--- config.mk ---
export PLATFORM = ihp-sg13g2
export DESIGN_NAME = pattern_gen_flat
export DESIGN_NICKNAME = d
export VERILOG_FILES = /design/src/rtl/pattern_gen_pkg.sv /design/src/rtl/pattern_gen_if.sv /design/src/rtl/pattern_gen_bar_counter.sv /design/src/rtl/pattern_gen.sv /design/src/flat_wrapper.sv
export SDC_FILE = /design/constraint.sdc
export NUM_CORES = 1
export LEC_CHECK = 0
export ABC_AREA = 1
export BUFFER_PORTS_ARGS = -buffer_cell sg13g2_buf_2
export CELL_PAD_IN_SITES_DETAIL_PLACEMENT = 2
export CELL_PAD_IN_SITES_GLOBAL_PLACEMENT = 2
export CORE_MARGIN = 20
export CORE_UTILIZATION = 33
export CTS_CLUSTER_SIZE = 8
export DETAILED_ROUTE_END_ITERATION = 12
export GPL_TIMING_DRIVEN = 0
export PLACE_DENSITY = 0.84
export SLEW_MARGIN = 20
export SYNTH_ARGS = -nofsm -noshare
export SYNTH_HDL_FRONTEND = slang
export SYNTH_SLANG_ARGS = --single-unit
--- constraint.sdc ---
create_clock -name clk -period 1.5 [get_ports clk]
set_input_delay 0.15 -clock clk [delete_from_list [all_inputs] [get_ports clk]]
set_output_delay 0.15 -clock clk [all_outputs]
set_load 0.02 [all_outputs]
--- src/rtl/pattern_gen_pkg.sv ---
// Shared constants and config-word layout for the VGA test-pattern generator.
// Config word: [6:4] mode, [3:2] ramp divider, [1:0] primary select; bit 7 is reserved.
package pattern_gen_pkg;

    localparam int CFG_W       = 7;
    localparam int CFG_MODE_LSB = 4;
    localparam int CFG_MODE_W   = 3;
    localparam int CFG_DIV_LSB  = 2;
    localparam int CFG_DIV_W    = 2;
    localparam int CFG_PRI_LSB  = 0;
    localparam int CFG_PRI_W    = 2;

    localparam logic [CFG_MODE_W-1:0] MODE_PASS = 3'd0;
    localparam logic [CFG_MODE_W-1:0] MODE_RAMP = 3'd1;
    localparam logic [CFG_MODE_W-1:0] MODE_BARS = 3'd2;
    localparam logic [CFG_MODE_W-1:0] MODE_XOR  = 3'd3;

    localparam logic [CFG_PRI_W-1:0] PRI_R   = 2'd0;
    localparam logic [CFG_PRI_W-1:0] PRI_G   = 2'd1;
    localparam logic [CFG_PRI_W-1:0] PRI_B   = 2'd2;
    localparam logic [CFG_PRI_W-1:0] PRI_ALL = 2'd3;

    typedef struct packed {
        logic [CFG_MODE_W-1:0] mode;
        logic [CFG_DIV_W-1:0]  div;
        logic [CFG_PRI_W-1:0]  pri;
    } cfg_t;

    function automatic cfg_t cfg_unpack(input logic [CFG_W-1:0] w);
        cfg_t c;
        c.mode = w[CFG_MODE_LSB +: CFG_MODE_W];
        c.div  = w[CFG_DIV_LSB  +: CFG_DIV_W];
        c.pri  = w[CFG_PRI_LSB  +: CFG_PRI_W];
        return c;
    endfunction

endpackage

--- src/rtl/pattern_gen_if.sv ---
// Beam-position, configuration and colour bundle between sync generator, pattern source and DACs.
// master drives position/config, slave (the generator) drives colour and frame count.
interface pattern_gen_if #(
    parameter int BPC = 8,
    parameter int HW  = 10
);
    logic [7:0]     cfg_in;
    logic           cfg_we;
    logic [BPC-1:0] px_in;
    logic [HW-1:0]  h;
    logic [HW-1:0]  v;
    logic           visible;
    logic           vmax;
    logic [BPC-1:0] r;
    logic [BPC-1:0] g;
    logic [BPC-1:0] b;
    logic [BPC-1:0] frame;

    modport master (
        output cfg_in, cfg_we, px_in, h, v, visible, vmax,
        input  r, g, b, frame
    );

    modport slave (
        input  cfg_in, cfg_we, px_in, h, v, visible, vmax,
        output r, g, b, frame
    );
endinterface

--- src/rtl/pattern_gen_bar_counter.sv ---
// Colour-bar index: pixel counter 0..BAR_W-1 with saturating 3-bit bar index, zero latency on idx.
// Backpressure: none; both counters hold while not visible and restart on the h==0 pixel.
module bar_counter #(
    parameter int BAR_W = 80
) (
    input  logic       clk,
    input  logic       reset,
    input  logic       h_zero,
    input  logic       visible,
    output logic [2:0] idx
);
    localparam int CW = $clog2(BAR_W);

    logic [CW-1:0] cnt_q, cnt_d, cnt_cur;
    logic [2:0]    idx_q, idx_d;

    // The h==0 pixel already belongs to bar 0, so the clear acts on the current pixel.
    always_comb begin
        cnt_cur = h_zero ? '0 : cnt_q;
        idx     = h_zero ? 3'd0 : idx_q;
        cnt_d   = cnt_cur;
        idx_d   = idx;
        if (visible) begin
            if (cnt_cur == CW'(BAR_W - 1)) begin
                cnt_d = '0;
                if (idx != 3'd7) idx_d = idx + 3'd1;
            end else begin
                cnt_d = cnt_cur + 1'b1;
            end
        end
        if (reset) begin
            cnt_d = '0;
            idx_d = 3'd0;
        end
    end

    always_ff @(posedge clk) begin
        cnt_q <= cnt_d;
        idx_q <= idx_d;
    end
endmodule

--- src/rtl/pattern_gen.sv ---
// VGA test-pattern source (pass/ramp/bars/xor), 1-clock registered colour, mode switches at vmax.
// Backpressure: none, runs at pixel rate. XOR pattern compiled only with PATTERN_GEN_XOR_EN.
module pattern_gen
    import pattern_gen_pkg::*;
#(
    parameter int BPC   = 8,
    parameter int HW    = 10,
    parameter int BAR_W = 80
) (
    input  logic           clk,
    input  logic           reset,
    pattern_gen_if.slave   bus
);
    cfg_t           pend_q, pend_d, act_q, act_d;
    logic [BPC-1:0] frame_q, frame_d;
    logic [BPC-1:0] r_q, r_d, g_q, g_d, b_q, b_d;
    logic [BPC-1:0] ramp_a, ramp_b, ramp_c;
    logic [2:0]     idx;
    logic           unused_cfg;

    assign unused_cfg = bus.cfg_in[7];

    bar_counter #(.BAR_W(BAR_W)) u_bar (
        .clk     (clk),
        .reset   (reset),
        .h_zero  (bus.h == '0),
        .visible (bus.visible),
        .idx     (idx)
    );

    // Active config samples the pending value as it was before this cycle's write.
    always_comb begin
        pend_d  = pend_q;
        act_d   = act_q;
        frame_d = frame_q;
        if (bus.cfg_we) pend_d = cfg_unpack(bus.cfg_in[CFG_W-1:0]);
        if (bus.vmax) begin
            act_d   = pend_q;
            frame_d = frame_q + 1'b1;
        end
        if (reset) begin
            pend_d  = cfg_unpack(bus.cfg_in[CFG_W-1:0]);
            act_d   = cfg_unpack(bus.cfg_in[CFG_W-1:0]);
            frame_d = '0;
        end
    end

`ifdef PATTERN_GEN_XOR_EN
    logic [BPC-1:0] h_t;
    assign h_t = BPC'(bus.h);
`endif

    always_comb begin
        ramp_a = BPC'(bus.h >> act_q.div);
        ramp_b = BPC'(bus.v);
        ramp_c = frame_q;
        r_d = '0;
        g_d = '0;
        b_d = '0;
        case (act_q.mode)
            MODE_PASS: begin
                r_d = bus.px_in;
                g_d = bus.px_in;
                b_d = bus.px_in;
            end
            MODE_RAMP: begin
                case (act_q.pri)
                    PRI_R:   begin r_d = ramp_a; g_d = ramp_b; b_d = ramp_c; end
                    PRI_G:   begin r_d = ramp_c; g_d = ramp_a; b_d = ramp_b; end
                    PRI_B:   begin r_d = ramp_b; g_d = ramp_c; b_d = ramp_a; end
                    default: begin r_d = ramp_a; g_d = ramp_a; b_d = ramp_a; end
                endcase
            end
            MODE_BARS: begin
                r_d = {BPC{~idx[1]}};
                g_d = {BPC{~idx[2]}};
                b_d = {BPC{~idx[0]}};
            end
`ifdef PATTERN_GEN_XOR_EN
            MODE_XOR: begin
                r_d = h_t ^ ramp_b;
                g_d = h_t & ramp_b;
                b_d = h_t - ramp_b + frame_q;
            end
`endif
            default: ;
        endcase
        if (!bus.visible || reset) begin
            r_d = '0;
            g_d = '0;
            b_d = '0;
        end
    end

    always_ff @(posedge clk) begin
        pend_q  <= pend_d;
        act_q   <= act_d;
        frame_q <= frame_d;
        r_q     <= r_d;
        g_q     <= g_d;
        b_q     <= b_d;
    end

    assign bus.r     = r_q;
    assign bus.g     = g_q;
    assign bus.b     = b_q;
    assign bus.frame = frame_q;
endmodule

--- src/flat_wrapper.sv ---
// flat-port wrapper written by rule: the top's interface ports become plain ports
module pattern_gen_flat import pattern_gen_pkg::*;
#(
    parameter int BPC   = 8,
    parameter int HW    = 10,
    parameter int BAR_W = 80
)
  (clk, reset, bus_cfg_in, bus_cfg_we, bus_px_in, bus_h, bus_v, bus_visible, bus_vmax, bus_r, bus_g, bus_b, bus_frame);
  pattern_gen_if #(.BPC(BPC), .HW(HW)) bus_i ();
  input  logic clk;
  input  logic reset;
  input wire logic [$bits(bus_i.cfg_in)-1:0] bus_cfg_in;
  input wire logic [$bits(bus_i.cfg_we)-1:0] bus_cfg_we;
  input wire logic [$bits(bus_i.px_in)-1:0] bus_px_in;
  input wire logic [$bits(bus_i.h)-1:0] bus_h;
  input wire logic [$bits(bus_i.v)-1:0] bus_v;
  input wire logic [$bits(bus_i.visible)-1:0] bus_visible;
  input wire logic [$bits(bus_i.vmax)-1:0] bus_vmax;
  output wire logic [$bits(bus_i.r)-1:0] bus_r;
  output wire logic [$bits(bus_i.g)-1:0] bus_g;
  output wire logic [$bits(bus_i.b)-1:0] bus_b;
  output wire logic [$bits(bus_i.frame)-1:0] bus_frame;
  assign bus_i.cfg_in = bus_cfg_in;
  assign bus_i.cfg_we = bus_cfg_we;
  assign bus_i.px_in = bus_px_in;
  assign bus_i.h = bus_h;
  assign bus_i.v = bus_v;
  assign bus_i.visible = bus_visible;
  assign bus_i.vmax = bus_vmax;
  assign bus_r = bus_i.r;
  assign bus_g = bus_i.g;
  assign bus_b = bus_i.b;
  assign bus_frame = bus_i.frame;
  pattern_gen #(.BPC(BPC), .HW(HW), .BAR_W(BAR_W)) u_core (.clk(clk), .reset(reset), .bus(bus_i));
endmodule
--- ihp-sg13g2_excerpts/config.mk ---
# From ihp-sg13g2/config.mk (excerpt)
# A value set with ?= is a default, which the design's own settings replace.
export DONT_USE_CELLS += \
sg13g2_lgcp_1 \
sg13g2_sighold \
sg13g2_slgcp_1 \
sg13g2_dfrbp_2
export CORE_MARGIN ?= 17.5
export PLACE_DENSITY ?= 0.65
export MIN_ROUTING_LAYER    ?= Metal2
export MAX_ROUTING_LAYER    ?= Metal5
--- ihp-sg13g2_excerpts/tech.lef ---
# From ihp-sg13g2/lef/sg13g2_tech.lef (excerpt)
LAYER Metal2
  TYPE ROUTING ;
  DIRECTION VERTICAL ;
  PITCH 0.48 ;
  WIDTH 0.20 ;
END Metal2
LAYER Metal3
  TYPE ROUTING ;
  DIRECTION HORIZONTAL ;
  PITCH 0.42 ;
  WIDTH 0.20 ;
END Metal3
LAYER Metal4
  TYPE ROUTING ;
  DIRECTION VERTICAL ;
  PITCH 0.48 ;
  WIDTH 0.20 ;
END Metal4
LAYER Metal5
  TYPE ROUTING ;
  DIRECTION HORIZONTAL ;
  PITCH 0.42 ;
  WIDTH 0.20 ;
END Metal5
# From ihp-sg13g2/lef/sg13g2_stdcell.lef (excerpt)
SITE CoreSite
  CLASS CORE ;
  SIZE 0.48 BY 3.78 ;
END CoreSite
--- ihp-sg13g2_excerpts/setRC.tcl ---
# From ihp-sg13g2/setRC.tcl (excerpt)
# kohm/um and pF/um, for estimates until the routed wires are extracted.
set_layer_rc -layer Metal2 -resistance 2.53519E-03 -capacitance 1.69121E-04
set_layer_rc -layer Metal3 -resistance 1.54329E-03 -capacitance 1.82832E-04
set_layer_rc -layer Metal4 -resistance 6.31424E-04 -capacitance 1.66454E-04
set_layer_rc -layer Metal5 -resistance 6.84051E-04 -capacitance 8.57431E-05
set_wire_rc -signal -resistance 2.07259E-03 -capacitance 1.73072E-04
set_wire_rc -clock -resistance 2.48603E-03 -capacitance 1.44812E-04
--- ihp-sg13g2_excerpts/cells.lib ---
/* Parts of the Liberty data used for synthesis and timing (excerpt, values as in the source).
   Cells: for some kinds of gate, the type with the most instances after synthesis of the first run.
   It also covers part of the worst setup path after synthesis of the first run. Delay tables are
   given for some arcs of that path, cut to the rows and columns near its slews and loads. Of an
   arc's conditions, only those that set its delay on the path are kept. The other tables are
   samples, cut to their first index points. Everything else is left out. */
/* ihp-sg13g2/lib/sg13g2_stdcell_typ_1p20V_25C.lib */
library (sg13g2_stdcell_typ_1p20V_25C) {
  delay_model : table_lookup;
  capacitive_load_unit (1,pf);
  leakage_power_unit : "1pW";
  time_unit : "1ns";
  voltage_unit : "1V";
  input_threshold_pct_fall : 50;
  input_threshold_pct_rise : 50;
  nom_temperature : 25;
  nom_voltage : 1.2;
  output_threshold_pct_fall : 50;
  output_threshold_pct_rise : 50;
  slew_lower_threshold_pct_fall : 20;
  slew_lower_threshold_pct_rise : 20;
  slew_upper_threshold_pct_fall : 80;
  slew_upper_threshold_pct_rise : 80;
  operating_conditions (sg13g2_stdcell_typ_1p20V_25C) {
    process : 1;
    temperature : 25;
    voltage : 1.2;
  }
  lu_table_template (TIMING_DELAY_7x7ds1) {
    variable_1 : input_net_transition;
    variable_2 : total_output_net_capacitance;
  }
  power_lut_template (passive_POWER_7x1ds1) {
    variable_1 : input_transition_time;
  }
  cell (sg13g2_a21oi_1) {
    area : 9.072;
    cell_leakage_power : 114.477;
    pin (Y) {
      direction : "output";
      function : "!((A1*A2)+B1)";
      max_capacitance : 0.3;
      timing () {
        related_pin : "B1";
        timing_sense : negative_unate;
        timing_type : combinational;
        when : "(A1 * !A2)";
        cell_rise (TIMING_DELAY_7x7ds1) {
          index_1 ("0.0186, 0.0966, 0.174");
          index_2 ("0.001, 0.0234");
          values ( \
            "0.0442518, 0.177882", \
            "0.0714742, 0.213119", \
            "0.0880628, 0.246723" \
          );
        }
      }
    }
    pin (A1) {
      direction : "input";
      capacitance : 0.00301392;
    }
    pin (A2) {
      direction : "input";
      capacitance : 0.00304949;
    }
    pin (B1) {
      direction : "input";
      capacitance : 0.00287829;
    }
  }
  cell (sg13g2_dfrbpq_1) {
    area : 48.9888;
    cell_leakage_power : 510.516;
    pin (Q) {
      direction : "output";
      function : "IQ";
      max_capacitance : 0.3;
      timing () {
        related_pin : "CLK";
        timing_sense : non_unate;
        timing_type : rising_edge;
        cell_rise (TIMING_DELAY_7x7ds1) {
          index_1 ("0.0186, 0.0966, 0.174");
          index_2 ("0.0234, 0.039");
          values ( \
            "0.221556, 0.264872", \
            "0.259702, 0.303134", \
            "0.28525, 0.328671" \
          );
        }
      }
    }
    pin (CLK) {
      direction : "input";
      capacitance : 0.00276968;
      internal_power () {
        rise_power (passive_POWER_7x1ds1) {
          index_1 ("0.0186, 0.0966, 0.174");
          values ( \
            "0.0110468, 0.0106605, 0.0106869" \
          );
        }
      }
    }
    pin (D) {
      direction : "input";
      capacitance : 0.00141962;
    }
    pin (RESET_B) {
      direction : "input";
      capacitance : 0.00508666;
    }
    ff (IQ,IQN) {
      clear : "RESET_B'";
      clocked_on : "CLK";
      next_state : "D";
    }
  }
  cell (sg13g2_inv_1) {
    area : 5.4432;
    cell_leakage_power : 63.0032;
    pin (Y) {
      direction : "output";
      function : "!(A)";
      max_capacitance : 0.3;
      timing () {
        related_pin : "A";
        timing_sense : negative_unate;
        timing_type : combinational;
        cell_rise (TIMING_DELAY_7x7ds1) {
          index_1 ("0.0186, 0.0966, 0.174");
          index_2 ("0.001, 0.0234");
          values ( \
            "0.0205647, 0.0848969", \
            "0.0398334, 0.127379", \
            "0.0494593, 0.16103" \
          );
        }
      }
    }
    pin (A) {
      direction : "input";
      capacitance : 0.00286745;
    }
  }
  cell (sg13g2_nand2_1) {
    area : 7.2576;
    cell_leakage_power : 81.2456;
    pin (Y) {
      direction : "output";
      function : "!(A*B)";
      max_capacitance : 0.3;
      timing () {
        related_pin : "B";
        timing_sense : negative_unate;
        timing_type : combinational;
        cell_fall (TIMING_DELAY_7x7ds1) {
          index_1 ("0.0186, 0.0966, 0.174");
          index_2 ("0.001, 0.0234");
          values ( \
            "0.0350609, 0.128175", \
            "0.0596944, 0.16506", \
            "0.0739712, 0.196359" \
          );
        }
      }
    }
    pin (A) {
      direction : "input";
      capacitance : 0.00288593;
    }
    pin (B) {
      direction : "input";
      capacitance : 0.00297812;
    }
  }
  cell (sg13g2_nor2_1) {
    area : 7.2576;
    cell_leakage_power : 82.9235;
    pin (Y) {
      direction : "output";
      function : "!(A+B)";
      max_capacitance : 0.3;
    }
    pin (A) {
      direction : "input";
      capacitance : 0.00304068;
    }
    pin (B) {
      direction : "input";
      capacitance : 0.00291906;
    }
  }
  cell (sg13g2_o21ai_1) {
    area : 9.072;
    pin (Y) {
      direction : "output";
      function : "!((A1+A2)*B1)";
      max_capacitance : 0.3;
      timing () {
        related_pin : "A2";
        timing_sense : negative_unate;
        timing_type : combinational;
        cell_fall (TIMING_DELAY_7x7ds1) {
          index_1 ("0.0186, 0.0966");
          index_2 ("0.001, 0.0234");
          values ( \
            "0.0393224, 0.133673", \
            "0.0625656, 0.168741" \
          );
        }
      }
    }
    pin (A1) {
      direction : "input";
      capacitance : 0.00337155;
    }
    pin (A2) {
      direction : "input";
      capacitance : 0.0033406;
    }
    pin (B1) {
      direction : "input";
      capacitance : 0.00320963;
    }
  }
}
==> Cells and area after synthesis of the first run, for the excerpt's cell types <==
{ "synth_cell_usage": {"columns": ["lib_cell", "count", "area_um2"], "rows": [
  ["nor2_1", 57, 413.7],
  ["dfrbpq_1", 56, 2743.4],
  ["nand2_1", 52, 377.4],
  ["a21oi_1", 43, 390.1],
  ["inv_1", 32, 174.2],
  ["o21ai_1", 29, 263.1],
  ["types not in the excerpt (19)", 125, 1270.9],
  ["total", 394, 5632.8]
]} }

==> Cell delays on the worst setup path before layout of the first run <==
No wires, ideal clock.
{ "synth_launch": {"path_kind": "register to register", "launch_clk_at_ns": 0.0000} }
{ "synth_path_arcs": {"columns": ["lib_cell", "arc", "edges", "input_slew_ns", "fanout", "load_pF", "cell_delay_ns", "t_out_ns"], "rows": [
  ["dfrbpq_1", "CLK -> Q", "rise -> rise", 0.0000, 6, 0.0356, 0.2462, 0.2462],
  ["nand2_1", "B -> Y", "rise -> fall", 0.1518, 1, 0.0028, 0.0794, 0.3256],
  ["inv_1", "A -> Y", "fall -> rise", 0.0446, 3, 0.0089, 0.0524, 0.3780],
  ["nand2_1", "A -> Y", "rise -> fall", 0.0484, 1, 0.0056, 0.0595, 0.4375],
  ["inv_2", "A -> Y", "fall -> rise", 0.0590, 3, 0.0089, 0.0399, 0.4774],
  ["nand2_1", "A -> Y", "rise -> fall", 0.0329, 1, 0.0028, 0.0422, 0.5196],
  ["inv_1", "A -> Y", "fall -> rise", 0.0446, 3, 0.0089, 0.0524, 0.5720],
  ["nand2_1", "A -> Y", "rise -> fall", 0.0484, 1, 0.0028, 0.0471, 0.6191],
  ["inv_1", "A -> Y", "fall -> rise", 0.0446, 3, 0.0089, 0.0524, 0.6715],
  ["nand2_1", "A -> Y", "rise -> fall", 0.0484, 1, 0.0056, 0.0595, 0.7310],
  ["inv_2", "A -> Y", "fall -> rise", 0.0590, 3, 0.0116, 0.0447, 0.7757],
  ["nand2_2", "A -> Y", "rise -> fall", 0.0381, 2, 0.0083, 0.0499, 0.8256],
  ["nor2b_2", "A -> Y", "fall -> rise", 0.0530, 3, 0.0096, 0.0667, 0.8923],
  ["o21ai_1", "A2 -> Y", "rise -> fall", 0.0631, 1, 0.0028, 0.0608, 0.9531],
  ["a21oi_1", "B1 -> Y", "fall -> rise", 0.0520, 1, 0.0014, 0.0584, 1.0115]
]} }
{ "synth_path_end": {"arrival_time_ns": 1.0115, "required_ns": 1.3762, "path_slack_ns": 0.3648} }

==> reports/metrics.yaml, run 1 <==
clock_network:
  ctsHtreeMaxLevel: 3
  numClockSinks: 56
  cts.repair.resized: 0
  clk_pin_slew_ps: 60
  cts_buffer_depth: 2
  tritoncts.num_buffers: 9
  cts.root.buffer_cell: "sg13g2_buf_4"
  worstSkewPairLatency_ps: 250
  tritoncts_clock_tree: "built"
  hold_buffers: 0
die:
  boundaryPins: 73
  die-height_um: 171
  core_area_um2: 16200
  std_cell_rows: 33
  dieWidth_um: 171
  tapCellCount: 0
  floorplan.die_area_um2: 29100
  initial_core_util_pct: 34.7
timing:
  setup_repair_after_global_routing_missed_its_margin: "no"
  setup_viol: 0
  clock_skew_ps: 10.6
  fin_crit_ps: 1390
  maxClockFrequency_mhz: 720
  setup_slack_ps: 111
  drv_fanout: 0
  worstMarginPinSlew_ps: 324
  final_hold_viol_count: 0
  rel_slew_slack_pct: 87.1
  fin_crit_share_pct: 92.6
  hold-worst-slack_ps: 91.6
  slew_violations: 0
  finalSetupTns_ps: 0
min_path:
  hold_path.class: "input pin to flop"
placement:
  numPortBuffers: 68
  place_congestion: 0.481
  detailed_placer_s_ending_hpwl_um: 12600
  placement.cell_area_um2: 6750
  pre_cts_ws_ps: 69.1
power:
  power_density_nw_per_um2: 437
  cellLeakagePower_nw: 585
  ir_drop_v: 0.00719
cells_and_area:
  area.growth.synth_to_final_pct: 23.1
  drive_above_1_share_pct: 19.2
  final.fill_count: 1159
  nNetsFinal: 590
  post_route_standard_cell_area_excluding_fillers_um2: 6930
  post-route-util_pct: 42.7
  num_antenna_cells: 0
synthesis:
  synthesis.area_per_instance_um2: 14.3
  netlist_area_um2: 5630
  synthDistinctLibCells: 25
  post-synth-top-count-cell: "sg13g2_nor2_1"
  synth-seq-area-share_pct: 48.7
  ys_top_cells_by_area: "sg13g2_dfrbpq_1, sg13g2_nor2_1, sg13g2_a21oi_1"
  synth_warnings: 1
  synthDominantCellAreaShare_pct: 48.7
  synth_common_cells: "sg13g2_nor2_1, sg13g2_dfrbpq_1, sg13g2_nand2_1"
  synth_top_cell_by_area: "sg13g2_dfrbpq_1"
  postSynthCellCount: 394
  synth.ff_latch_count: 56
  postSynth.topFlopCell: "sg13g2_dfrbpq_1"
worst_setup_path:
  critPathMaxStageDelay_ps: 270
  critical_path.slowest_cell: "sg13g2_nor2_1"
  critical_path_fanout_max: 8
  worstSetupStartpointType: "flop"
  criticalPathCategory: "flop to flop"
  crit_arrival_ps: 1500
  path_buf_inv: 3
  crit_path_cell_trace: "buf_2, nor2_1, buf_2, buf_1, a22oi_1, o21ai_1, nand2_1, a21oi_1"
  critical_path_required_ps: 1610
  timing.critical_path.to_type: "flop"
  cp_common_cell: "sg13g2_buf_2"
  path_delay_family: "buffers and inverters"
route:
  num_vias: 3066
  route.antenna.remaining_nets: 0
  drt-pass1-iter-count: 4
  routed_wire_length_per_instance_um: 27.7
  routed_vias_inst: 5.61
  route.final.wire_length_um: 15200
  initialDrtViolationCount: 147
  drc: 0
global_route:
  grt_remaining_overflow: 0
  via_count_of_the_first_global_routing_pass: 3192
  tot_gr_track_use_pct: 7.06
  pin_count_of_the_biggest_net_entering_global_routing: 9
  number_of_antenna_violations_at_the_first_check_in_global_routing: 0
  global_route_wire_length_before_repair_um: 22800
status:
  outcome: "complete, no violations"
run:
  max-cap-violations: 0
-- logic make-up after synthesis --
| family | Yosys count | synth area share, % |
|---|---|---|
| simple gates | 171 | 25.1 |
| buf+inv | 55 | 6.31 |
| flops | 56 | 48.7 |
| compound gates | 111 | 19.8 |
| other cells | 1 | 0.129 |
-- report_power, final --
part	internal [mW]	switching, mW
registers	2.05	0.0196
clock network	0.222	0.328
logic	0.137	0.265
-- timing repair --
item	CTS	global route
endpoints found under the setup margin	0	12
setup buffers	0	7
endpoints found under the hold margin	0	0
-- layout make-up --
| class | instances | area, µm² | share of cell area (%) |
|---|---|---|---|
| tie cells | 56 | 406 | 5.86 |
| clock buffers | 9 | 131 | 1.88 |
| plain buffers | 17 | 134 | 1.94 |
| inverters | 38 | 221 | 3.19 |
| repair buffers | 89 | 771 | 11.1 |
| multi-input cells | 282 | 2530 | 36.4 |
| flip-flops and latches | 56 | 2740 | 39.6 |
-- sequential cells by signal, indices dropped and copies added (netlist names) --
signal and cells:
u_core.act_q 7, u_core.bus.r 8, u_core.u_bar.idx_q 3, u_core.pend_q 7
u_core.u_bar.cnt_q 7, u_core.bus.frame 8, u_core.bus.b 8, u_core.bus.g 8
-- per-layer routing --
layer | up-vias | global-route usage [%] | wire length (µm)
Metal5 | - | 0 | 0
Metal4 | 0 | 0.269 | 415
Metal3 | 67 | 10.3 | 6180
Metal2 | 1371 | 18.7 | 8580
Metal1 | 1628 | - | -
-- path summary, 6_finish.rpt --
path                                       start  depth (start not counted)               to  slack [ps]
worst max-delay path             u_core.act_q[1]                          8  u_core.bus.g[2]         110
worst min-delay path               bus_cfg_in[2]                          3  u_core.act_q[2]          90
worst max register to register   u_core.act_q[1]                          8  u_core.bus.g[2]         110
worst min register to register  u_core.pend_q[2]                          2  u_core.act_q[2]         300
-- worst reg2reg max path: stages, from the launching register on --
cell and delay, ps:
sg13g2_dfrbpq_1 180, sg13g2_buf_2 120, sg13g2_nor2_1 270, sg13g2_buf_2 170
sg13g2_buf_1 170, sg13g2_a22oi_1 130, sg13g2_o21ai_1 70, sg13g2_nand2_1 80
sg13g2_a21oi_1 80
-- through the flow --
step	total power [mW]	std cells
3_5_place_dp	2.49	531
4_1_cts	3.04	540
5_1_grt	3.15	547
3_3_place_gp	2.46	517
2_1_floorplan	2.34	449
6_report	3.03	547
-- layout by cell type (no fill, tap or decap), types with 25 or more instances in the layout --
cell,count
sg13g2_nor2_1,57
sg13g2_tiehi,56
sg13g2_nand2_1,52
sg13g2_a22oi_1,25
sg13g2_buf_2,75
sg13g2_dfrbpq_1,56
sg13g2_inv_1,32
sg13g2_o21ai_1,29
sg13g2_buf_1,31
sg13g2_a21oi_1,43
(Power assumes the default switching activity.)
==> inputs of run 2 (changes only) <==
--- a/config.mk
+++ b/config.mk
@@ -9,12 +9,12 @@
 export BUFFER_PORTS_ARGS = -buffer_cell sg13g2_buf_2
 export CELL_PAD_IN_SITES_DETAIL_PLACEMENT = 2
 export CELL_PAD_IN_SITES_GLOBAL_PLACEMENT = 2
-export CORE_MARGIN = 20
+export CORE_MARGIN = 30
 export CORE_UTILIZATION = 33
 export CTS_CLUSTER_SIZE = 8
 export DETAILED_ROUTE_END_ITERATION = 12
 export GPL_TIMING_DRIVEN = 0
-export PLACE_DENSITY = 0.84
+export PLACE_DENSITY_LB_ADDON = 0.1
 export SLEW_MARGIN = 20
 export SYNTH_ARGS = -nofsm -noshare
 export SYNTH_HDL_FRONTEND = slang
==> run 2 against run 1 <==
Critical path depth grew 1. Via count down 0.59%. Combinational power is essentially flat. Flip-flop and latch count unchanged. Utilization decreased by 1.1 points. Die area up 25%. Worst setup slack is essentially flat. Largest cell class unchanged. Largest power group unchanged.
==> reports/metrics.yaml, run 2 (same netlist as run 1, synthesis figures left out) <==
cells_and_area:
  area.growth.synth_to_final_pct: 23.4
  post-route-util_pct: 41.6  # -1.1 points
  final_cell_count_no_fill: 549  # +0.37%
  seqCellArea_um2: 2750  # about the same
  num_antenna_cells: 0  # unchanged
  final.fill_count: 1202  # +3.7%
  layout.cells.most_common: "sg13g2_buf_2"
  final_cell_mix: "sg13g2_buf_2, sg13g2_nor2_1, sg13g2_tiehi"
  multi_input_area_um2: 2530  # unchanged
  drive_above_1_share_pct: 19.7  # +0.48 points
  post_route_standard_cell_area_excluding_fillers_um2: 6950  # +0.29%
  nNetsFinal: 592  # +0.34%
worst_setup_path:
  criticalPathCategory: "flop to flop"
  path_delay_family: "buffers and inverters"
  setup.worst_path.end: "u_core.bus.r[4]"
  critical_path.slowest_cell: "sg13g2_dfrbpq_1"
  critPathMaxStageDelay_ps: 170  # -100 ps
  crit_path_cell_trace: "buf_2, inv_1, nor2_2, buf_2, nor2_1, inv_1, o21ai_1, nand2_1, a21oi_1"
  critical_path_fanout_max: 7  # -1
  r2r_slack_ps: 110  # about the same
  worstReg2RegEnd: "u_core.bus.r[4]"
  critical_path_required_ps: 1610  # about the same
  critical_path.startpoint: "u_core.act_q[1]"
  timing.critical_path.to_type: "flop"
  crit-reg2reg-launch: "u_core.act_q[1]"
  critical_path_cell_count: 9  # +1
  path_buf_inv: 4  # +1
  reg2regPathDepth: 9  # +1
  crit_arrival_ps: 1500  # about the same
  worstSetupStartpointType: "flop"
timing:
  setup_slack_ps: 111  # +0.363 ps
  fin_crit_ps: 1390  # -0.363 ps
  final_hold_viol_count: 0  # unchanged
  hold-worst-slack_ps: 90.2  # -1.42 ps
  drv_fanout: 0  # unchanged
  worstMarginPinSlew_ps: 293  # -30.8 ps
  clock_skew_ps: 6.31  # -4.28 ps
  finalSetupTns_ps: 0  # unchanged
  slew_violations: 0  # unchanged
  rel_slew_slack_pct: 88.3  # +1.2 points
  fin_crit_share_pct: 92.6  # about the same
  maxClockFrequency_mhz: 720  # about the same
  setup_viol: 0  # unchanged
clock_network:
  worstSkewPairLatency_ps: 240  # about the same
  cts_buffer_depth: 2  # unchanged
  clk_pin_slew_ps: 50  # about the same
  tritoncts.num_buffers: 9  # unchanged
  hold_buffers: 0  # unchanged
  ctsHtreeMaxLevel: 3  # unchanged
  tritoncts_clock_tree: "built"
  cts.root.buffer_cell: "sg13g2_buf_4"
  numClockSinks: 56  # unchanged
die:
  floorplan.die_area_um2: 36400  # +25%
  die-height_um: 191  # +12%
  initial_core_util_pct: 33.7  # -1.0 points
  tapCellCount: 0  # unchanged
  std_cell_rows: 34  # +3.0%
  dieWidth_um: 191  # +12%
  boundaryPins: 73  # unchanged
  core_area_um2: 16700  # +3.0%
placement:
  pre_cts_ws_ps: 15.6  # -53.5 ps
  numPortBuffers: 68  # unchanged
  detailed_placer_s_ending_hpwl_um: 13300  # +5.8%
  place_congestion: 0.516  # +7.3%
  number_of_placed_instances_taps_included: 531  # unchanged
  placement.cell_area_um2: 6750  # unchanged
global_route:
  tot_gr_track_use_pct: 5.92  # -1.1 points
  global_route.usage.metal4_pct: 0.244  # -0.024 points
  global_route_wire_length_before_repair_um: 23800  # +4.5%
  pin_count_of_the_biggest_net_entering_global_routing: 9  # unchanged
  grt_busiest_layer: "Metal2"
  metal3_usage_pct: 8.84  # -1.5 points
  via_count_of_the_first_global_routing_pass: 3354  # +5.1%
  grt_remaining_overflow: 0  # unchanged
  metal2_usage_pct: 15.4  # -3.4 points
  number_of_antenna_violations_at_the_first_check_in_global_routing: 0  # unchanged
route:
  drc: 0  # unchanged
  initialDrtViolationCount: 134  # -8.8%
  routed_vias_inst: 5.55  # -0.95%
  route.final.wire_length_um: 15900  # +4.9%
  num_vias: 3048  # -0.59%
  drt-pass1-iter-count: 4  # unchanged
  routed_wire_length_per_instance_um: 29.0  # +4.5%
  route.antenna.remaining_nets: 0  # unchanged
power:
  ir_drop_v: 0.00514  # -29%
  total_power_mw: 3.02  # -0.17%
  power_density_nw_per_um2: 435  # -0.46%
  cellLeakagePower_nw: 613  # +4.8%
status:
  outcome: "complete, no violations"
run:
  max-cap-violations: 0  # unchanged
min_path:
  hold_path.class: "input pin to flop"
## run 2: what timing repair did
action,CTS,global route
gates resized for setup,1,2
pin swaps,1,2
setup buffers,0,9
endpoints found under the setup margin,1,13
## run 2: final cells by class
class / instances / share of cell area, %
inverters: 38 / 3.21
multi-input cells: 282 / 36.3
repair buffers: 91 / 11.3
plain buffers: 17 / 1.93
flip-flops and latches: 56 / 39.5
clock buffers: 9 / 1.88
tie cells: 56 / 5.84
## run 2: per-layer routing
metal / routed length [µm] / up-vias
Metal5: 0 / -
Metal2: 9010 / 1381
Metal4: 316 / 0
Metal1: - / 1624
Metal3: 6600 / 43
## run 2: power by group
group          switching, mW  internal [mW]
Clock                  0.317          0.222
Combinational          0.266          0.140
Sequential            0.0203           2.06
## run 2: worst min-delay path, stage by stage
cell            delay [ps]
sg13g2_buf_2            60
sg13g2_nor2_1           60
sg13g2_a21oi_1          30
## run 2: worst min-delay path by stage
stage | from | to | slack, ps | depth (start not counted)
final | bus_cfg_in[2] | u_core.pend_q[2] | 90 | 3
after global routing | bus_cfg_in[2] | u_core.pend_q[2] | 60 | 3
after CTS | bus_cfg_in[2] | u_core.pend_q[2] | 80 | 3
after detailed placement | u_core.pend_q[0] | u_core.pend_q[0] | 290 | 2
after global placement | u_core.pend_q[4] | u_core.pend_q[4] | 280 | 2
after floorplan | bus_cfg_in[0] | u_core.pend_q[0] | 260 | 2
